File: config.mk
export PLATFORM = ihp-sg13g2
export DESIGN_NAME = ball_motion
export DESIGN_NICKNAME = d
export VERILOG_FILES = /design/src/rtl/ball_motion.sv
export SDC_FILE = /design/constraint.sdc
export NUM_CORES = 1
export LEC_CHECK = 0
export ABC_AREA = 1
export BUFFER_PORTS_ARGS = -buffer_cell sg13g2_buf_2
export CAP_MARGIN = 20
export CORE_MARGIN = 30
export CORE_UTILIZATION = 66
export CTS_BUF_LIST = sg13g2_buf_4 sg13g2_buf_8
export DETAILED_ROUTE_END_ITERATION = 8
export GPL_ROUTABILITY_DRIVEN = 0
export GPL_TIMING_DRIVEN = 0
export PLACE_DENSITY = 0.91
export SYNTH_ARGS = -nofsm -noshare
export SYNTH_HDL_FRONTEND = slang
export SYNTH_SLANG_ARGS = --single-unit
File: constraint.sdc
create_clock -name clk -period 5.17 [get_ports clk]
set_clock_uncertainty 0.1 [all_clocks]
set_input_delay 1.034 -clock clk [delete_from_list [all_inputs] [get_ports clk]]
set_output_delay 1.034 -clock clk [all_outputs]
set_load 0.01 [all_outputs]
File: src/rtl/ball_motion.sv
// ball_motion: once-per-frame ball physics with wall/keeper bounces, sequential hoop scoring and
// post-goal serve pause. Optional macro BALL_SPEEDUP_EN: keeper hits also raise |vx| up to MAX_SPEED.
module ball_motion #(
  parameter int PLAYER_RADIUS = 25,
  parameter int GOAL_RADIUS   = 40,
  parameter int BALL_RADIUS   = 5,
  parameter int INIT_VX       = 2,
  parameter int INIT_VY       = 1,
  parameter int PAUSE_FRAMES  = 60,
  parameter int MAX_SPEED     = 6
) (
  input  logic        clk,
  input  logic        reset,
  input  logic        frame_tick,
  input  logic [9:0]  team1_ver_pos,
  input  logic [9:0]  team2_ver_pos,
  output logic [18:0] ball_x,
  output logic [18:0] ball_y,
  output logic [3:0]  score_blue,
  output logic [3:0]  score_red,
  output logic        goal_pulse
);

  localparam logic signed [10:0] XMin     = 11'(144 + BALL_RADIUS);
  localparam logic signed [10:0] XMax     = 11'(683 - BALL_RADIUS);
  localparam logic signed [10:0] YMin     = 11'(35 + BALL_RADIUS);
  localparam logic signed [10:0] YMax     = 11'(514 - BALL_RADIUS);
  localparam logic signed [10:0] Keeper1X = 11'sd240;
  localparam logic signed [10:0] Keeper2X = 11'sd560;
  localparam logic [10:0]        HitReach = 11'(PLAYER_RADIUS + BALL_RADIUS);
  localparam logic [20:0]        GoalR2   = 21'((GOAL_RADIUS - 2) * (GOAL_RADIUS - 2));
  localparam logic [9:0]         CentreX  = 10'd413;
  localparam logic [9:0]         CentreY  = 10'd274;
  localparam logic signed [4:0]  ServeVx  = 5'(INIT_VX);
  localparam logic signed [4:0]  ServeVy  = 5'(INIT_VY);
  localparam int                 CntW     = (PAUSE_FRAMES > 1) ? $clog2(PAUSE_FRAMES) : 1;
  localparam logic [CntW-1:0]    PauseLast = CntW'(PAUSE_FRAMES - 1);
  localparam logic [4:0]         SpeedCap = 5'(MAX_SPEED);
`ifdef BALL_SPEEDUP_EN
  localparam logic [4:0]         SpeedStep = 5'd1;
`else
  localparam logic [4:0]         SpeedStep = 5'd0;
`endif

  typedef enum logic [1:0] {StMove, StCheck, StPause} state_e;

  state_e            state_q, state_d;
  logic [9:0]        x_q, x_d, y_q, y_d;
  logic signed [4:0] vx_q, vx_d, vy_q, vy_d;
  logic [2:0]        idx_q, idx_d;
  logic [CntW-1:0]   pause_q, pause_d;
  logic [3:0]        blue_q, blue_d, red_q, red_d;
  logic              goal_q, goal_d;

  function automatic logic [10:0] abs11(input logic signed [10:0] v);
    return v[10] ? 11'(-v) : 11'(v);
  endfunction

  logic signed [10:0] px, py, nx, ny, k1y, k2y;
  logic               vx_pos, vx_neg, hit1, hit2, x_wall, y_wall;
  logic [4:0]         vx_mag, kick_mag;
  logic signed [4:0]  vx_kick;

  always_comb begin
    px     = signed'({1'b0, x_q});
    py     = signed'({1'b0, y_q});
    nx     = px + {{6{vx_q[4]}}, vx_q};
    ny     = py + {{6{vy_q[4]}}, vy_q};
    k1y    = signed'({1'b0, team1_ver_pos});
    k2y    = signed'({1'b0, team2_ver_pos});
    vx_neg = vx_q[4];
    vx_pos = !vx_q[4] && (vx_q != 5'sd0);
    // A keeper only deflects a ball that is still travelling toward its centre line.
    hit1   = (abs11(nx - Keeper1X) <= HitReach) && (abs11(ny - k1y) <= HitReach) &&
             ((vx_pos && (nx < Keeper1X)) || (vx_neg && (nx > Keeper1X)));
    hit2   = (abs11(nx - Keeper2X) <= HitReach) && (abs11(ny - k2y) <= HitReach) &&
             ((vx_pos && (nx < Keeper2X)) || (vx_neg && (nx > Keeper2X)));
    vx_mag   = vx_neg ? 5'(-vx_q) : 5'(vx_q);
    kick_mag = vx_mag + SpeedStep;
    if ((SpeedStep != 5'd0) && (kick_mag > SpeedCap)) kick_mag = SpeedCap;
    vx_kick  = vx_neg ? kick_mag : (5'd0 - kick_mag);
    x_wall   = (nx < XMin) || (nx > XMax);
    y_wall   = (ny < YMin) || (ny > YMax);
  end

  logic signed [10:0] hx, hy;
  logic [10:0]        adx, ady;
  logic [20:0]        dist2;
  logic               hoop_hit;

  always_comb begin
    hy = (idx_q < 3'd3) ? 11'sd100 : 11'sd450;
    case (idx_q)
      3'd0, 3'd3: hx = 11'sd300;
      3'd1, 3'd4: hx = 11'sd400;
      default:    hx = 11'sd500;
    endcase
    adx      = abs11(px - hx);
    ady      = abs11(py - hy);
    dist2    = 21'(adx) * 21'(adx) + 21'(ady) * 21'(ady);
    hoop_hit = dist2 < GoalR2;
  end

  always_comb begin
    state_d = state_q;
    x_d     = x_q;
    y_d     = y_q;
    vx_d    = vx_q;
    vy_d    = vy_q;
    idx_d   = idx_q;
    pause_d = pause_q;
    blue_d  = blue_q;
    red_d   = red_q;
    goal_d  = 1'b0;
    unique case (state_q)
      StMove: begin
        if (frame_tick) begin
          x_d = (nx < XMin) ? XMin[9:0] : ((nx > XMax) ? XMax[9:0] : nx[9:0]);
          y_d = (ny < YMin) ? YMin[9:0] : ((ny > YMax) ? YMax[9:0] : ny[9:0]);
          // Keeper and wall on the same axis still flip vx only once.
          if (hit1 || hit2) vx_d = vx_kick;
          else if (x_wall)  vx_d = -vx_q;
          if (y_wall) vy_d = -vy_q;
          idx_d   = 3'd0;
          state_d = StCheck;
        end
      end
      StCheck: begin
        if (hoop_hit) begin
          goal_d = 1'b1;
          if (idx_q < 3'd3) blue_d = (blue_q == 4'd9) ? blue_q : blue_q + 4'd1;
          else              red_d  = (red_q == 4'd9) ? red_q : red_q + 4'd1;
          pause_d = '0;
          state_d = StPause;
        end else if (idx_q == 3'd5) begin
          state_d = StMove;
        end else begin
          idx_d = idx_q + 3'd1;
        end
      end
      StPause: begin
        if (frame_tick) begin
          if (pause_q == PauseLast) begin
            x_d     = CentreX;
            y_d     = CentreY;
            vx_d    = ServeVx;
            vy_d    = ServeVy;
            pause_d = '0;
            state_d = StMove;
          end else begin
            pause_d = pause_q + 1'b1;
          end
        end
      end
      default: state_d = StMove;
    endcase
  end

  always_ff @(posedge clk) begin
    if (reset) begin
      state_q <= StMove;
      x_q     <= CentreX;
      y_q     <= CentreY;
      vx_q    <= ServeVx;
      vy_q    <= ServeVy;
      idx_q   <= 3'd0;
      pause_q <= '0;
      blue_q  <= 4'd0;
      red_q   <= 4'd0;
      goal_q  <= 1'b0;
    end else begin
      state_q <= state_d;
      x_q     <= x_d;
      y_q     <= y_d;
      vx_q    <= vx_d;
      vy_q    <= vy_d;
      idx_q   <= idx_d;
      pause_q <= pause_d;
      blue_q  <= blue_d;
      red_q   <= red_d;
      goal_q  <= goal_d;
    end
  end

  assign ball_x     = {9'd0, x_q};
  assign ball_y     = {9'd0, y_q};
  assign score_blue = blue_q;
  assign score_red  = red_q;
  assign goal_pulse = goal_q;

endmodule

==> flow_metrics.tcl, run 1 <==
set metrics [dict create \
    status "finished, violations left" \
    violations "negative setup slack" \
    reg2reg_slack_ps -30 \
    die_w_um 242.4 \
    vias 14864 \
    worst_slew_pin_slew_ps 431.8 \
    yosysSeqAreaShare_pct 10.71 \
    drive_gt1_share_pct 17.91 \
    clock_latency_ps 180 \
    vias_per_cell 5.889 \
    fp-row-count 48 \
    syn_to_final_growth_pct 12.90 \
    worstPathArrival_ps 5160 \
    dp_hpwl_mm 39.49 \
    finalCriticalPeriod_ps 5196 \
    cpPeakStageDelay_ps 180 \
    dp.cells 2372 \
    grt_max_degree 9 \
    cp_common_cell "nand2_1" \
    drcViolationCount 0 \
    drt_iter0_markers 985 \
    cts.htree.levels 3 \
    ant_nets 0 \
    cap_violations 0 \
    io_pins 70 \
    r2r_cells 54 \
    wl_per_cell_um 19.59 \
    whs_path_depth 2 \
    instances_no_fill 2524 \
    rsz0062_at_grt "yes" \
    synthDistinctLibCells 36 \
    required_ps 5130 \
    grt_pass1_wl_mm 75.07 \
    fin_util_pct 75.13 \
    timing.final.ws_setup_ps -25.74 \
    fmax_mhz 192.5 \
    endpoint_kind "register" \
    rr_endpoint "score_blue[1]$_SDFFE_PP0P_" \
    hold_viol_final 0 \
    track_usage_pct 10.32 \
    hold_slack_ps 218.7 \
    hold_start "score_blue[2]$_SDFFE_PP0P_" \
    n_antenna_cell 0 \
    wl_mm 49.45 \
    hold_end "score_blue[2]$_SDFFE_PP0P_" \
    fanout_violations 0 \
    worstReg2RegStart "x_q[0]$_SDFFE_PP1P_" \
    first_pass_iters 5 \
    netlist_area_um2 21960 \
    overflow 0 \
    crit_path_start_kind "register" \
    dp_slack_ps -593.4 \
    fin_crit_sh_pct 100.5 \
    taps 0 \
    path_clk_slew_ps 30 \
    nNetsFinal 2549 \
    slew_headroom_pct 82.78 \
    ys.flop_type "dfrbpq_1" \
    crit_type "register to register" \
    cts.sinks 48 \
    setup_viol 11 \
    cts_made_buffers 9 \
    port-buffer-count 49 \
    cp_max_fo 8 \
    ys.warnings.count 1 \
    clk_path_buf_depth 2 \
    cts_tree "built" \
    root_buffer "buf_8" \
    fp.dieArea_um2 58770 \
    ys_ff_latch 48 \
    drv_slew 0 \
    die_y_um 242.4 \
    critPathSlowestCell "dfrbpq_1" \
    grt_pass1_vias 12798 \
    initial_core_util_pct 66.54 \
    antenna_found_initial 0 \
    postSynthCellCount 2237 \
    coreArea_um2 33010 \
    nFillCells 1596 \
    synth.avg_cell_area_um2 9.818 \
    holdCritPathClass "register to register" \
]
-- cells in the mapped netlist (9+ instances only) --
cell type / count / share of area [%]
nand2_1: 549 / 18
inv_1: 272 / 6.7
nand3_1: 249 / 10
nor2_1: 174 / 5.7
nand2_2: 160 / 7.9
xnor2_1: 147 / 9.7
a21oi_1: 128 / 5.3
xor2_1: 75 / 5.0
o21ai_1: 66 / 2.7
buf_1: 61 / 2.0
nand2b_1: 61 / 2.5
dfrbpq_1: 48 / 11
nor2b_1: 31 / 1.3
nor3_1: 28 / 1.2
nor2_2: 26 / 1.3
nand4_1: 23 / 1.1
inv_2: 19 / 0.63
buf_4: 16 / 1.1
a21oi_2: 14 / 0.93
nand3b_1: 12 / 0.69
and2_1: 11 / 0.45
buf_8: 11 / 1.2
buf_2: 9 / 0.37
nand2b_2: 9 / 0.59
-- sequential cells by signal, summed over array words and instances, names as in the netlist --
name	count
pause_q	6
x_q	10
idx_q	3
vx_q	4
y_q	9
state_q	2
score_red	4
score_blue	4
goal_pulse	1
vy_q	5
-- worst max path at each step --
| stage | slack (ps) | startpoint | end |
|---|---|---|---|
| 3_5_place_dp | -590 | idx_q[1]$_SDFFE_PP0P_ | pause_q[4]$_SDFFE_PP0P_ |
| 6_report | -30 | x_q[0]$_SDFFE_PP1P_ | score_blue[1]$_SDFFE_PP0P_ |
| 2_1_floorplan | 760 | idx_q[0]$_SDFFE_PP0P_ | pause_q[1]$_SDFFE_PP0P_ |
| 5_1_grt | -560 | idx_q[0]$_SDFFE_PP0P_ | pause_q[4]$_SDFFE_PP0P_ |
| 4_1_cts | 4 | idx_q[1]$_SDFFE_PP0P_ | state_q[1]$_SDFFE_PP0P_ |
| 3_3_place_gp | 40 | idx_q[1]$_SDFFE_PP0P_ | idx_q[1]$_SDFFE_PP0P_ |
-- through the flow --
stage,TNS [ps],instance area [um^2]
floorplan,0,22440
global route,-10160,24800
finish,-139.9,24800
CTS,0,23770
detailed placement,-9062,23030
global placement,0,22880
-- per-layer routing --
| metal | wire [um] | global-route usage, % | up-vias | part of all wire [%] |
|---|---|---|---|---|
| Metal1 | - | - | 7513 | - |
| Metal2 | 26090 | 28.36 | 6453 | 53 |
| Metal3 | 17850 | 14.00 | 876 | 36 |
| Metal4 | 5389 | 0.4974 | 22 | 11 |
| Metal5 | 130 | 0.03551 | - | 0.26 |
-- layout make-up --
class | instances | area [um^2] | area share, %
Inverter | 297 | 1693 | 6.827
Multi-Input combinational cell | 1790 | 17120 | 69.03
Sequential cell | 48 | 2355 | 9.497
Clock buffer | 9 | 212.3 | 0.8561
Tie cell | 67 | 486.3 | 1.961
Timing Repair Buffer | 215 | 1796 | 7.244
Buffer | 98 | 1138 | 4.588
-- cells by family (layout without fill, tap and decap cells) --
logic type | Yosys count | after routing | synth area share [%]
xor+xnor | 222 | 222 | 14.67
flops | 48 | 48 | 10.71
other cells | 2 | 67 | 0.06609
compound gates | 223 | 223 | 9.772
simple gates | 1345 | 1345 | 51.87
buf+inv | 397 | 619 | 12.91
-- worst max-delay path: cells and delay by family (launching register included) --
kind | cells | cell delay [ps]
simple gates | 34 | 2950
buf+inv | 14 | 1250
flops | 1 | 180
compound gates | 3 | 210
xor+xnor | 3 | 400
-- what timing repair did --
action / 4_1_cts / 5_1_grt
setup endpoints to repair: 20 / 20
hold buffers: 0 / 0
gates resized for setup: 33 / 87
setup buffers: 52 / 93
pin swaps: 50 / 119
-- layout by cell type (no fill, tap or decap) --
| cell type | instances |
|---|---|
| nand2_1 | 501 |
| buf_16 | 3 |
| nand4_1 | 23 |
| nor2_2 | 34 |
| buf_4 | 21 |
| nand3_1 | 249 |
| a221oi_1 | 3 |
| inv_2 | 24 |
| nor3_2 | 3 |
| nand2_2 | 208 |
| xnor2_1 | 147 |
| and2_2 | 1 |
| nor2_1 | 166 |
| a21o_1 | 5 |
| and2_1 | 11 |
| nor2b_1 | 30 |
| tielo | 19 |
| inv_4 | 6 |
| a21oi_1 | 104 |
| xor2_1 | 75 |
| dfrbpq_1 | 46 |
| nand3b_1 | 12 |
| o21ai_1 | 66 |
| dfrbpq_2 | 2 |
| buf_8 | 25 |
| nor3_1 | 27 |
| or2_1 | 2 |
| nand2b_1 | 59 |
| tiehi | 48 |
| a21oi_2 | 38 |
| buf_2 | 74 |
| nor2b_2 | 2 |
| nor4_1 | 6 |
| buf_1 | 199 |
| a22oi_1 | 7 |
| nand2b_2 | 11 |
| inv_1 | 267 |
Power of run 1 is not shown: default switching activity piles up to over one toggle a cycle in this logic, so the estimate is an artifact.
==> run 2, diff against run 1 <==
--- a/config.mk
+++ b/config.mk
@@ -8,13 +8,16 @@
 export ABC_AREA = 1
 export BUFFER_PORTS_ARGS = -buffer_cell sg13g2_buf_2
 export CAP_MARGIN = 20
+export CELL_PAD_IN_SITES_DETAIL_PLACEMENT = 1
+export CELL_PAD_IN_SITES_GLOBAL_PLACEMENT = 1
 export CORE_MARGIN = 30
-export CORE_UTILIZATION = 66
+export CORE_UTILIZATION = 48
 export CTS_BUF_LIST = sg13g2_buf_4 sg13g2_buf_8
 export DETAILED_ROUTE_END_ITERATION = 8
 export GPL_ROUTABILITY_DRIVEN = 0
 export GPL_TIMING_DRIVEN = 0
 export PLACE_DENSITY = 0.91
+export SETUP_SLACK_MARGIN = 0.15
 export SYNTH_ARGS = -nofsm -noshare
 export SYNTH_HDL_FRONTEND = slang
 export SYNTH_SLANG_ARGS = --single-unit
==> flow_metrics.tcl, run 2 (synthesized netlist as in run 1, its figures left out) <==
set metrics [dict create \
    status "finished, violations left" \
    violations "negative setup slack" \
    critPathSlowestCell "dfrbpq_2" \
    required_ps 5090 \
    grt_pass1_wl_mm 87.65 \
    cp_common_cell "nand2_2" \
    instances_no_fill 2496 \
    syn_to_final_growth_pct 12.25 \
    vias 14464 \
    crit_path_start_kind "register" \
    wl_per_cell_um 23.28 \
    cts_tree "built" \
    cap_violations 0 \
    first_pass_iters 4 \
    cts.htree.levels 3 \
    antenna_found_initial 0 \
    dp_hpwl_mm 47.33 \
    register_area_um2 2355 \
    cts.sinks 48 \
    root_buffer "buf_8" \
    drcViolationCount 0 \
    timing.final.ws_setup_ps -370.9 \
    top_regs "x_q: 10 flops, y_q: 9 flops, pause_q: 6 flops" \
    cp_max_fo 8 \
    multiInputGateArea_um2 17130 \
    n_antenna_cell 0 \
    worstPathArrival_ps 5460 \
    ant_nets 0 \
    rsz0062_at_grt "yes" \
    coreArea_um2 45210 \
    layout_commonest_cell "nand2_1" \
    crit_type "register to register" \
    largest_reg_flops 10 \
    track_usage_pct 9.345 \
    cpPeakStageDelay_ps 190 \
    wl_metal2_mm 33.65 \
    holdCritPathClass "register to register" \
    setup_viol 20 \
    finalCriticalPeriod_ps 5541 \
    fanout_violations 0 \
    drt_iter0_markers 767 \
    dp.cells 2372 \
    hold_viol_final 0 \
    io_pins 70 \
    fmax_mhz 180.5 \
    clk_path_buf_depth 2 \
    dp_slack_ps -761.7 \
    drv_slew 0 \
    mostFrequentLayoutCells "nand2_1 (500), inv_1 (266), nand3_1 (249)" \
    die_w_um 273.9 \
    fp-row-count 56 \
    cts_made_buffers 9 \
    wl_metal4_mm 3.476 \
    slew_headroom_pct 81.80 \
    worst_slew_pin_slew_ps 456.3 \
    ctsHoldBuffers 0 \
    grt_max_degree 9 \
    drive_gt1_share_pct 18.35 \
    wl_mm 58.12 \
    regMostFlops "x_q" \
    endpoint_kind "register" \
    fin_crit_sh_pct 107.2 \
    nFillCells 3847 \
    vias_per_cell 5.795 \
    overflow 0 \
    wl_metal3_mm 20.90 \
    nNetsFinal 2521 \
    initial_core_util_pct 48.58 \
    clock_latency_ps 180 \
    taps 0 \
    fp.dieArea_um2 75030 \
    path_clk_slew_ps 30 \
    die_y_um 273.9 \
    port-buffer-count 49 \
    grt_pass1_vias 14137 \
]
-- run 2: cell types whose count changed in the layout (fill, tap and decap cells not counted), moves of 3 or more --
cell / delta
buf_8: +3
buf_1: -30
a21oi_2: -3
nor2_2: +3
a21oi_1: +3
nor2_1: -3
-- run 2: path summary, 6_finish.rpt --
kind	from	endpoint	slack, ps	depth (start not counted)
worst max-delay path	idx_q[0]$_SDFFE_PP0P_	idx_q[2]$_SDFFE_PP0P_	-370	55
worst min-delay path	score_blue[2]$_SDFFE_PP0P_	score_blue[2]$_SDFFE_PP0P_	230	2
worst max register to register	idx_q[0]$_SDFFE_PP0P_	idx_q[2]$_SDFFE_PP0P_	-370	55
worst min register to register	score_blue[2]$_SDFFE_PP0P_	score_blue[2]$_SDFFE_PP0P_	230	2
-- run 2: metrics by stage --
step | area, um^2 | TNS [ps] | hold slack [ps] | util, %
after CTS | 23730 | -3323 | 237.5 | 52.49
final | 24650 | -5500 | 230.6 | 54.53
after global routing | 24650 | -14360 | 248.3 | 54.53
after detailed placement | 23030 | -12190 | 229.1 | 50.94
after floorplan | 22440 | 0 | 192.8 | -
after global placement | 22880 | -1075 | 211.0 | 50.60
-- run 2: layout make-up --
class                      instances  area share, %
buffer                           100          4.673
sequential                        48          9.553
tie                               67          1.972
multi-input combinational       1790          69.47
timing repair buffer             185          6.594
clock buffer                       9         0.8611
inverter                         297          6.874
-- run 2: worst max-delay path, delay by kind of cell, from the launching register on --
| kind | cells | cell delay (ps) |
|---|---|---|
| and+or+nand+nor | 31 | 2700 |
| xor gates and xnor gates | 3 | 410 |
| buffers and inverters | 14 | 1170 |
| DFF | 1 | 190 |
| AOI/OAI and AO/OA | 7 | 810 |
-- run 2: timing repair --
item	4_1_cts	5_1_grt
resized for setup	27	96
setup buffers	48	67
endpoints found under the setup margin	20	20
pin swaps	36	94
-- run 2: per-layer routing --
metal / GRT usage (%) / part of all wire (%) / vias up
Metal1: - / - / 7464
Metal2: 25.97 / 58 / 6556
Metal3: 12.48 / 36 / 438
Metal4: 0.4297 / 6.0 / 6
Metal5: 0 / 0.14 / -
Power of run 2 is left out for the same reason.
==> run 3, diff against run 2 <==
--- a/config.mk
+++ b/config.mk
@@ -5,18 +5,18 @@
 export SDC_FILE = /design/constraint.sdc
 export NUM_CORES = 1
 export LEC_CHECK = 0
-export ABC_AREA = 1
 export BUFFER_PORTS_ARGS = -buffer_cell sg13g2_buf_2
 export CAP_MARGIN = 20
 export CELL_PAD_IN_SITES_DETAIL_PLACEMENT = 1
 export CELL_PAD_IN_SITES_GLOBAL_PLACEMENT = 1
 export CORE_MARGIN = 30
-export CORE_UTILIZATION = 48
+export CORE_UTILIZATION = 50
 export CTS_BUF_LIST = sg13g2_buf_4 sg13g2_buf_8
 export DETAILED_ROUTE_END_ITERATION = 8
 export GPL_ROUTABILITY_DRIVEN = 0
 export GPL_TIMING_DRIVEN = 0
-export PLACE_DENSITY = 0.91
+export PLACE_DENSITY = 0.92
+export RECOVER_POWER = 50
 export SETUP_SLACK_MARGIN = 0.15
 export SYNTH_ARGS = -nofsm -noshare
 export SYNTH_HDL_FRONTEND = slang
==> flow_metrics.tcl, run 3 <==
set metrics [dict create \
    status "finished, violations left" \
    violations "negative setup slack" \
    synth_most_common_cell "nor2_1" \
    holdCritPathClass "register to register" \
    clk_path_buf_depth 2 \
    ys.flop_type "dfrbpq_1" \
    nNetsFinal 3199 \
    mostFrequentLayoutCells "buf_1 (577), o21ai_1 (231), nor2_1 (222)" \
    timing.final.ws_setup_ps -1769 \
    fp-row-count 62 \
    ant_nets 0 \
    hold_slack_ps 259.6 \
    endpoint_kind "register" \
    worstPathArrival_ps 6890 \
    cts_made_buffers 9 \
    die_y_um 295.6 \
    cpPeakStageDelay_ps 380 \
    initial_core_util_pct 50.34 \
    grt_pass1_wl_mm 168.8 \
    wl_mm 133.2 \
    top_regs "x_q: 10 flops, y_q: 9 flops, pause_q: 6 flops" \
    netlist_area_um2 27750 \
    critPathLaunch "idx_q[0]$_SDFFE_PP0P_" \
    synth.avg_cell_area_um2 10.72 \
    worstReg2RegStart "idx_q[0]$_SDFFE_PP0P_" \
    hold_viol_final 0 \
    n_antenna_cell 0 \
    vias 25775 \
    fanout_violations 0 \
    syn_to_final_growth_pct 22.55 \
    coreArea_um2 55120 \
    grt_max_degree 9 \
    drt_iter0_markers 3454 \
    cp_common_cell "buf_16" \
    port-buffer-count 39 \
    wl_per_cell_um 41.97 \
    synthTopCellsByCount "nor2_1 (242), buf_1 (236), o21ai_1 (231)" \
    antenna_found_initial 0 \
    setup_viol 23 \
    fp.dieArea_um2 87360 \
    regMostFlops "x_q" \
    layout_commonest_cell "buf_1" \
    track_usage_pct 16.21 \
    postSynthCellCount 2588 \
    vias_per_cell 8.121 \
    path_clk_slew_ps 40 \
    cp_max_fo 6 \
    ys.warnings.count 1 \
    cts_tree "built" \
    critPathSlowestCell "nand4_1" \
    dp_hpwl_mm 70.98 \
    yosysSeqAreaShare_pct 8.476 \
    final_area_um2 34000 \
    die_w_um 295.6 \
    synth_area_leader_cell "xnor2_1" \
    ys_ff_latch 48 \
    first_pass_iters 5 \
    slew_headroom_pct 79.28 \
    instances_no_fill 3174 \
    drv_slew 0 \
    required_ps 5120 \
    drcViolationCount 0 \
    synthDistinctLibCells 40 \
    fin_util_pct 61.69 \
    io_pins 70 \
    dp.cells 2807 \
    taps 0 \
    crit_path_start_kind "register" \
    clock_latency_ps 190 \
    worst_slew_pin_slew_ps 519.6 \
    fin_crit_sh_pct 134.2 \
    cap_violations 0 \
    finalCriticalPeriod_ps 6939 \
    synth_area_leaders "xnor2_1 (10%), dfrbpq_1 (8.5%), o21ai_1 (7.6%), a21oi_1 (6.8%), nor2_1 (6.3%)" \
    crit_type "register to register" \
    placed_cell_area_um2 29410 \
    fmax_mhz 144.1 \
    grt_pass1_vias 22151 \
    overflow 0 \
    cts.htree.levels 3 \
    synth_top_area_share_pct 10.41 \
    root_buffer "buf_8" \
    drive_gt1_share_pct 14.71 \
    hold_start "pause_q[1]$_SDFFE_PP0P_" \
    cts.sinks 48 \
    rsz0062_at_grt "yes" \
    largest_reg_flops 10 \
]
## run 3: cells by family after synthesis
kind of cell | count (synthesis) | synth area share, %
compound gates | 663 | 24.78
xor+xnor | 246 | 12.87
buf+inv | 442 | 13.54
flops | 48 | 8.476
mux | 53 | 3.538
other cells | 2 | 0.05232
simple gates | 1134 | 36.75
## run 3: through the flow
| stage | TNS, ps | worst slack (ps) |
|---|---|---|
| floorplan | 0 | 343.8 |
| global placement | -14700 | -853.0 |
| detailed placement | -35510 | -2056 |
| CTS | -12710 | -713.1 |
| global route | -37730 | -1984 |
| finish | -32960 | -1769 |
## run 3: final cells by class
| type | instances | area (um^2) |
|---|---|---|
| Buffer | 375 | 3700 |
| Sequential cell | 48 | 2359 |
| Multi-Input combinational cell | 2096 | 22170 |
| Inverter | 67 | 370.1 |
| Timing Repair Buffer | 512 | 4703 |
| Tie cell | 67 | 486.3 |
| Fill cell | 4426 | 21120 |
| Clock buffer | 9 | 212.3 |
## run 3: routing by layer
layer / global-route usage, % / wire length (um) / part of all wire [%] / up-vias
Metal4: 5.946 / 33840 / 25 / 129
Metal1: - / - / - / 10042
Metal2: 42.54 / 55130 / 41 / 12143
Metal5: 0.05418 / 791 / 0.59 / -
Metal3: 19.40 / 43460 / 33 / 3461
## run 3: timing repair
item	in CTS	in global routing
pin swaps	177	121
hold buffers	0	0
resized for setup	241	89
setup buffers	266	92
endpoints found under the setup margin	23	27
## run 3: final timing paths
path | endpoint | slack (ps) | cells after the start
setup / recovery | score_red[1]$_SDFFE_PP0P_ | -1770 | 47
hold / removal | pause_q[1]$_SDFFE_PP0P_ | 260 | 2
setup reg to reg | score_red[1]$_SDFFE_PP0P_ | -1770 | 47
hold reg to reg | pause_q[1]$_SDFFE_PP0P_ | 260 | 2
## run 3: worst max-delay path, delay by kind of cell, from the launching register on
| kind | cells | cell delay, ps |
|---|---|---|
| and+or+nand+nor | 12 | 1930 |
| DFF | 1 | 220 |
| buffers and inverters | 20 | 2300 |
| muxes | 1 | 150 |
| xor gates and xnor gates | 5 | 810 |
| AOI/OAI and AO/OA | 9 | 1300 |
Power of run 3 is left out for the same reason.
